==> config.mk <==
export PLATFORM = asap7
export DESIGN_NAME = mul_div_unit
export DESIGN_NICKNAME = d
export VERILOG_FILES = /design/src/rtl/mul_div_unit.sv
export SDC_FILE = /design/constraint.sdc
export NUM_CORES = 1
export LEC_CHECK = 0
export ABC_CLOCK_PERIOD_IN_PS = 505
export BUFFER_PORTS_ARGS = -buffer_cell BUFx2_ASAP7_75t_R
export CAP_MARGIN = 20
export CORE_MARGIN = 2
export CORE_UTILIZATION = 60
export CORNER = BC
export DETAILED_ROUTE_END_ITERATION = 12
export PLACE_DENSITY_LB_ADDON = 0.25
export REMOVE_ABC_BUFFERS = 1
export SYNTH_ARGS = -nofsm -noshare
export SYNTH_HDL_FRONTEND = slang
export SYNTH_SLANG_ARGS = --single-unit
==> constraint.sdc <==
# times in ps, capacitances in fF
create_clock -name clk -period 505 [get_ports clk]
set_input_delay 75.75 -clock clk [delete_from_list [all_inputs] [get_ports clk]]
set_output_delay 75.75 -clock clk [all_outputs]
set_load 2 [all_outputs]
==> src/rtl/mul_div_unit.sv <==
// Multi-cycle signed multiply/divide unit.
// MUL uses radix-2 Booth; DIV uses restoring division on magnitudes with a sign fix-up.
// Fixed latency: start accepted at edge k gives a one-cycle done pulse after edge k+33.
module mul_div_unit #(
   parameter int unsigned WIDTH = 32
) (
   input  logic             clk,
   input  logic             clr,
   input  logic             start,
   input  logic             op,
   input  logic [WIDTH-1:0] A,
   input  logic [WIDTH-1:0] B,
   output logic             busy,
   output logic             done,
   output logic             div_by_zero,
   output logic [WIDTH-1:0] ZHigh,
   output logic [WIDTH-1:0] ZLow
);

   localparam int unsigned CW = $clog2(WIDTH);

   typedef enum logic [1:0] {StIdle, StCalc, StFix, StDone} state_e;

   state_e           state_q;
   logic [CW-1:0]    cnt_q;
   logic             op_q;
   logic [WIDTH-1:0] a_q;     // original A, needed for signs and the divide-by-zero result
   logic [WIDTH-1:0] b_q;     // original B, needed for signs and the zero check
   logic [WIDTH-1:0] m_q;     // MUL: multiplicand; DIV: |divisor|
   logic [WIDTH:0]   acc_q;   // one guard bit so Booth survives -(-2^(WIDTH-1))
   logic [WIDTH-1:0] q_q;     // MUL: multiplier/low product; DIV: dividend/quotient
   logic             qm1_q;
   logic             busy_q, done_q, dbz_q;
   logic [WIDTH-1:0] zhi_q, zlo_q;

   logic [WIDTH-1:0] abs_a, abs_b;
   logic [WIDTH:0]   booth_sum, rem_sh, trial;
   logic [WIDTH:0]   acc_n;
   logic [WIDTH-1:0] q_n;
   logic             qm1_n;
   logic [WIDTH-1:0] zhi_fix, zlo_fix;
   logic             dbz_fix;

   // Operand magnitudes, one iteration step, and the final result assembly
   always_comb begin
      abs_a = A[WIDTH-1] ? (~A + 1'b1) : A;
      abs_b = B[WIDTH-1] ? (~B + 1'b1) : B;

      unique case ({q_q[0], qm1_q})
         2'b01:   booth_sum = acc_q + {m_q[WIDTH-1], m_q};
         2'b10:   booth_sum = acc_q - {m_q[WIDTH-1], m_q};
         default: booth_sum = acc_q;
      endcase

      rem_sh = {acc_q[WIDTH-1:0], q_q[WIDTH-1]};
      trial  = rem_sh - {1'b0, m_q};

      if (!op_q) begin
         // Arithmetic shift right of {acc, Q, q-1}
         acc_n = {booth_sum[WIDTH], booth_sum[WIDTH:1]};
         q_n   = {booth_sum[0], q_q[WIDTH-1:1]};
         qm1_n = q_q[0];
      end else if (!trial[WIDTH]) begin
         acc_n = trial;
         q_n   = {q_q[WIDTH-2:0], 1'b1};
         qm1_n = 1'b0;
      end else begin
         acc_n = rem_sh;
         q_n   = {q_q[WIDTH-2:0], 1'b0};
         qm1_n = 1'b0;
      end

      dbz_fix = 1'b0;
      if (!op_q) begin
         zhi_fix = acc_q[WIDTH-1:0];
         zlo_fix = q_q;
      end else if (b_q == '0) begin
         zhi_fix = a_q;
         zlo_fix = '1;
         dbz_fix = 1'b1;
      end else begin
         zlo_fix = (a_q[WIDTH-1] ^ b_q[WIDTH-1]) ? (~q_q + 1'b1) : q_q;
         zhi_fix = a_q[WIDTH-1] ? (~acc_q[WIDTH-1:0] + 1'b1) : acc_q[WIDTH-1:0];
      end
   end

   // Control FSM with registered outputs and iteration datapath
   always_ff @(posedge clk) begin
      if (clr) begin
         state_q <= StIdle;
         cnt_q   <= '0;
         op_q    <= 1'b0;
         a_q     <= '0;
         b_q     <= '0;
         m_q     <= '0;
         acc_q   <= '0;
         q_q     <= '0;
         qm1_q   <= 1'b0;
         busy_q  <= 1'b0;
         done_q  <= 1'b0;
         dbz_q   <= 1'b0;
         zhi_q   <= '0;
         zlo_q   <= '0;
      end else begin
         done_q <= 1'b0;
         case (state_q)
            StIdle, StDone: begin
               if (start) begin
                  op_q    <= op;
                  a_q     <= A;
                  b_q     <= B;
                  m_q     <= op ? abs_b : A;
                  q_q     <= op ? abs_a : B;
                  acc_q   <= '0;
                  qm1_q   <= 1'b0;
                  cnt_q   <= '0;
                  busy_q  <= 1'b1;
                  dbz_q   <= 1'b0;
                  state_q <= StCalc;
               end else begin
                  state_q <= StIdle;
               end
            end
            StCalc: begin
               acc_q <= acc_n;
               q_q   <= q_n;
               qm1_q <= qm1_n;
               cnt_q <= cnt_q + CW'(1);
               if (cnt_q == CW'(WIDTH - 1)) state_q <= StFix;
            end
            StFix: begin
               zhi_q   <= zhi_fix;
               zlo_q   <= zlo_fix;
               dbz_q   <= dbz_fix;
               done_q  <= 1'b1;
               busy_q  <= 1'b0;
               state_q <= StDone;
            end
            default: state_q <= StIdle;
         endcase
      end
   end

   assign busy        = busy_q;
   assign done        = done_q;
   assign div_by_zero = dbz_q;
   assign ZHigh       = zhi_q;
   assign ZLow        = zlo_q;

endmodule
==> flow_metrics.tcl <==
set metrics [dict create \
    status "finished, final reports clean" \
    yosysTopAreaCellShare_pct 21.8 \
    pwr-share-clk_pct 17.6 \
    powerDensity_mw_per_mm2 9980 \
    crit_required_ps 553 \
    hpwlAfterDp_um 5940 \
    drc_errors 0 \
    hold_path_class "in2reg" \
    fin_nets 2725 \
    fin_worst_skew_ps 7.92 \
    fmax_mhz 2220 \
    synth.largest_area_cell "DFFHQNx1" \
    synthFlopType "DFFHQNx1" \
    routed_via_density 9.14 \
    finalPower_mw 3.26 \
    holdBufCountCts 0 \
    cp-start-kind "flop" \
    critPathBufInv 2 \
    synth_most_common_cell "OA211x2" \
    tns_ps 0 \
    post_cts.repair.setup_buffers 0 \
    worstSetupStartpoint "m_q[0]$_SDFFE_PP0P_" \
    dr.pass1.iters 4 \
    rsz0062_at_grt "no" \
    synth.cell_area_um2 318 \
    setup_viol 0 \
    grt_pass1_wl_um 12100 \
    worstPathArrival_ps 498 \
    dieArea_um2 730 \
    rows 84 \
    finalWeightedCongestion 0.617 \
    cpMaxStageDelayCell "OA211x2" \
    htreeDepth 1 \
    synthTopCellsByCount "OA211x2, DFFHQNx1, BUFx2, NAND2x1, INVx1" \
    async_flop_share_pct 0 \
    n_antenna_cell 0 \
    crit_top_cell "OA21x2" \
    core_um2 521 \
    yosysUniqueCellTypes 39 \
    fp.dieH_um 27.0 \
    swShare_pct 38.0 \
    dp_worst_setup_slack_ps 24.9 \
    worst_slack_ps 54.7 \
    slew_violations 0 \
    drv_cap 0 \
    area_growth_syn_to_layout_pct 2.79 \
    first_global_vias 22500 \
    clockBufferDepth 3 \
    drive_gt1_share_pct 40.2 \
    power.share.sequential_pct 29.6 \
    worstMarginPinSlew_ps 244 \
    grt_max_degree 97 \
    hold_violations 0 \
    finalWirelength_um 8120 \
    post_cts_resized 0 \
    clk_latency_ps 66 \
    syn_inst 2683 \
    power_switching_mw 1.24 \
    dieWidth_um 27.0 \
    reg2reg_from "m_q[0]$_SDFFE_PP0P_" \
    maxSlewHeadroom_pct 23.7 \
    port_buffers 134 \
    cts_buffers 15 \
    endpoint_kind "flop" \
    path_max_fanout 30 \
    cp_cell_sequence "INVx1, AND2x2, FAx1, MAJx2, OA21x2, OA21x2, AO21x1, AO211x2, NAND3x1, OA211x2, BUFx3, NAND2x1, XNOR2x2, OA222x2, NOR2x1" \
    ctsRootBufferMaster "BUFx8" \
    yosys_warnings 1 \
    grt_use_total_pct 12.6 \
    ios 135 \
    p_leak_nw 230 \
    cts.reportedPaths.clkPinSlew_ps 16 \
    tritoncts "done" \
    synthTopCellsByArea "DFFHQNx1, XNOR2x2, OA211x2, NAND2x1, AO21x1" \
    grt_overflow 0 \
    intPower_mw 2.02 \
    antenna_left 0 \
    ir_worst_vdd_v 0.00403 \
    initial_core_util_pct 61.0 \
    crit_type "reg2reg" \
    cp_top_family "compound AO/OA/AOI/OAI gates" \
    worstHoldStart "clr" \
    yosys_register_bits 237 \
    period_needed_ps 450 \
    first_iter_violations 834 \
    finalCritPeriodShare_pct 89.2 \
    cts_sinks 237 \
    vias 25900 \
    seq_area_frac_synth_pct 21.8 \
    wl_per_cell_um 2.87 \
    syn_area_per_cell_um2 0.118 \
    critPathMaxStageDelay_ps 61 \
    combPwrFrac_pct 52.9 \
]
[kinds of logic (layout without fill, tap and decap cells)]
family	Yosys count	count (layout)	share of synthesized area (%)
simple gates	894	894	25.7
compound gates	821	821	30.6
buf+inv	456	435	8.42
flops	237	237	21.8
xor+xnor	232	232	11.7
fa+ha+maj	43	43	1.84
[through the flow]
step	utilization [%]	instance area, um^2	hold slack [ps]	instances
floorplan	-	301	38.8	2450
global placement	61.5	320	40.4	2803
detailed placement	61.5	320	40.3	2803
CTS	62.7	326	28.8	2828
global route	62.7	327	27.5	2830
finish	62.7	327	29.8	2830
[power by group through the flow]
stage | logic, mW | clock network [mW] | registers (mW)
floorplan | 1.48 | 0 | 1.00
global placement | 1.68 | 0 | 0.982
detailed placement | 1.69 | 0 | 0.984
CTS | 1.70 | 0.574 | 0.962
global route | 1.77 | 0.595 | 0.968
finish | 1.72 | 0.572 | 0.964
[final cells by class]
cell class                 instances  area [um^2]
clock inverter                     5        0.700
inverter                         223         9.80
fill                            2769          194
multi-input combinational       1990          222
timing repair buffer             187         14.8
sequential                       237         69.1
clock buffer                      20         5.31
tap                              168         4.90
[metal layers]
metal / wire [um] / GRT usage (%) / vias up
M2: 2790 / 29.0 / 14100
M1: - / - / 9488
M5: 323 / 3.25 / 4
M7: 0 / 0 / -
M3: 3920 / 25.7 / 2087
M6: 1 / 0 / 0
M4: 1090 / 3.01 / 224
[worst min-delay path, cell delays in order]
cell,delay (ps)
BUFx2,14
AO221x1,14
INVx1,5
[worst paths after layout]
path              depth (start not counted)                endpoint  slack, ps
hold reg to reg                           1  ZHigh[12]$_SDFFE_PP0P_         41
setup reg to reg                         15   acc_q[0]$_SDFFE_PP0P_         55
hold / removal                            3   ZLow[27]$_SDFFE_PP0P_         30
setup / recovery                         15   acc_q[0]$_SDFFE_PP0P_         55
[placed cells by master (no fill, tap or decap), types with 10 or more instances in the layout]
master    instances
AO21x1          207
AND2x2          146
OA31x2           13
OR5x1            15
AND5x1           18
OR3x1           148
XOR2x2           30
OR4x1            37
AOI211x1         36
INVx1           220
NAND3x1          11
AO22x1           10
NOR2x1           65
AND3x1          100
OA21x2           85
BUFx3            46
OAI21x1          61
DFFHQNx1        236
AO32x1           34
MAJx2            40
AO221x1          54
AND4x1           49
BUFx2           134
AOI21x1          35
OR2x2            68
OA211x2         239
BUFx16f          12
XNOR2x2         202
NAND2x1         229
[sequential cells by signal, summed over array words and instances, names as in the netlist]
name,flops
ZHigh,32
ZLow,32
a_q,32
acc_q,33
b_q,32
busy,1
cnt_q,5
div_by_zero,1
done,1
m_q,32
op_q,1
q_q,32
qm1_q,1
state_q,2
No activity file was read; power rests on OpenSTA's default activity.
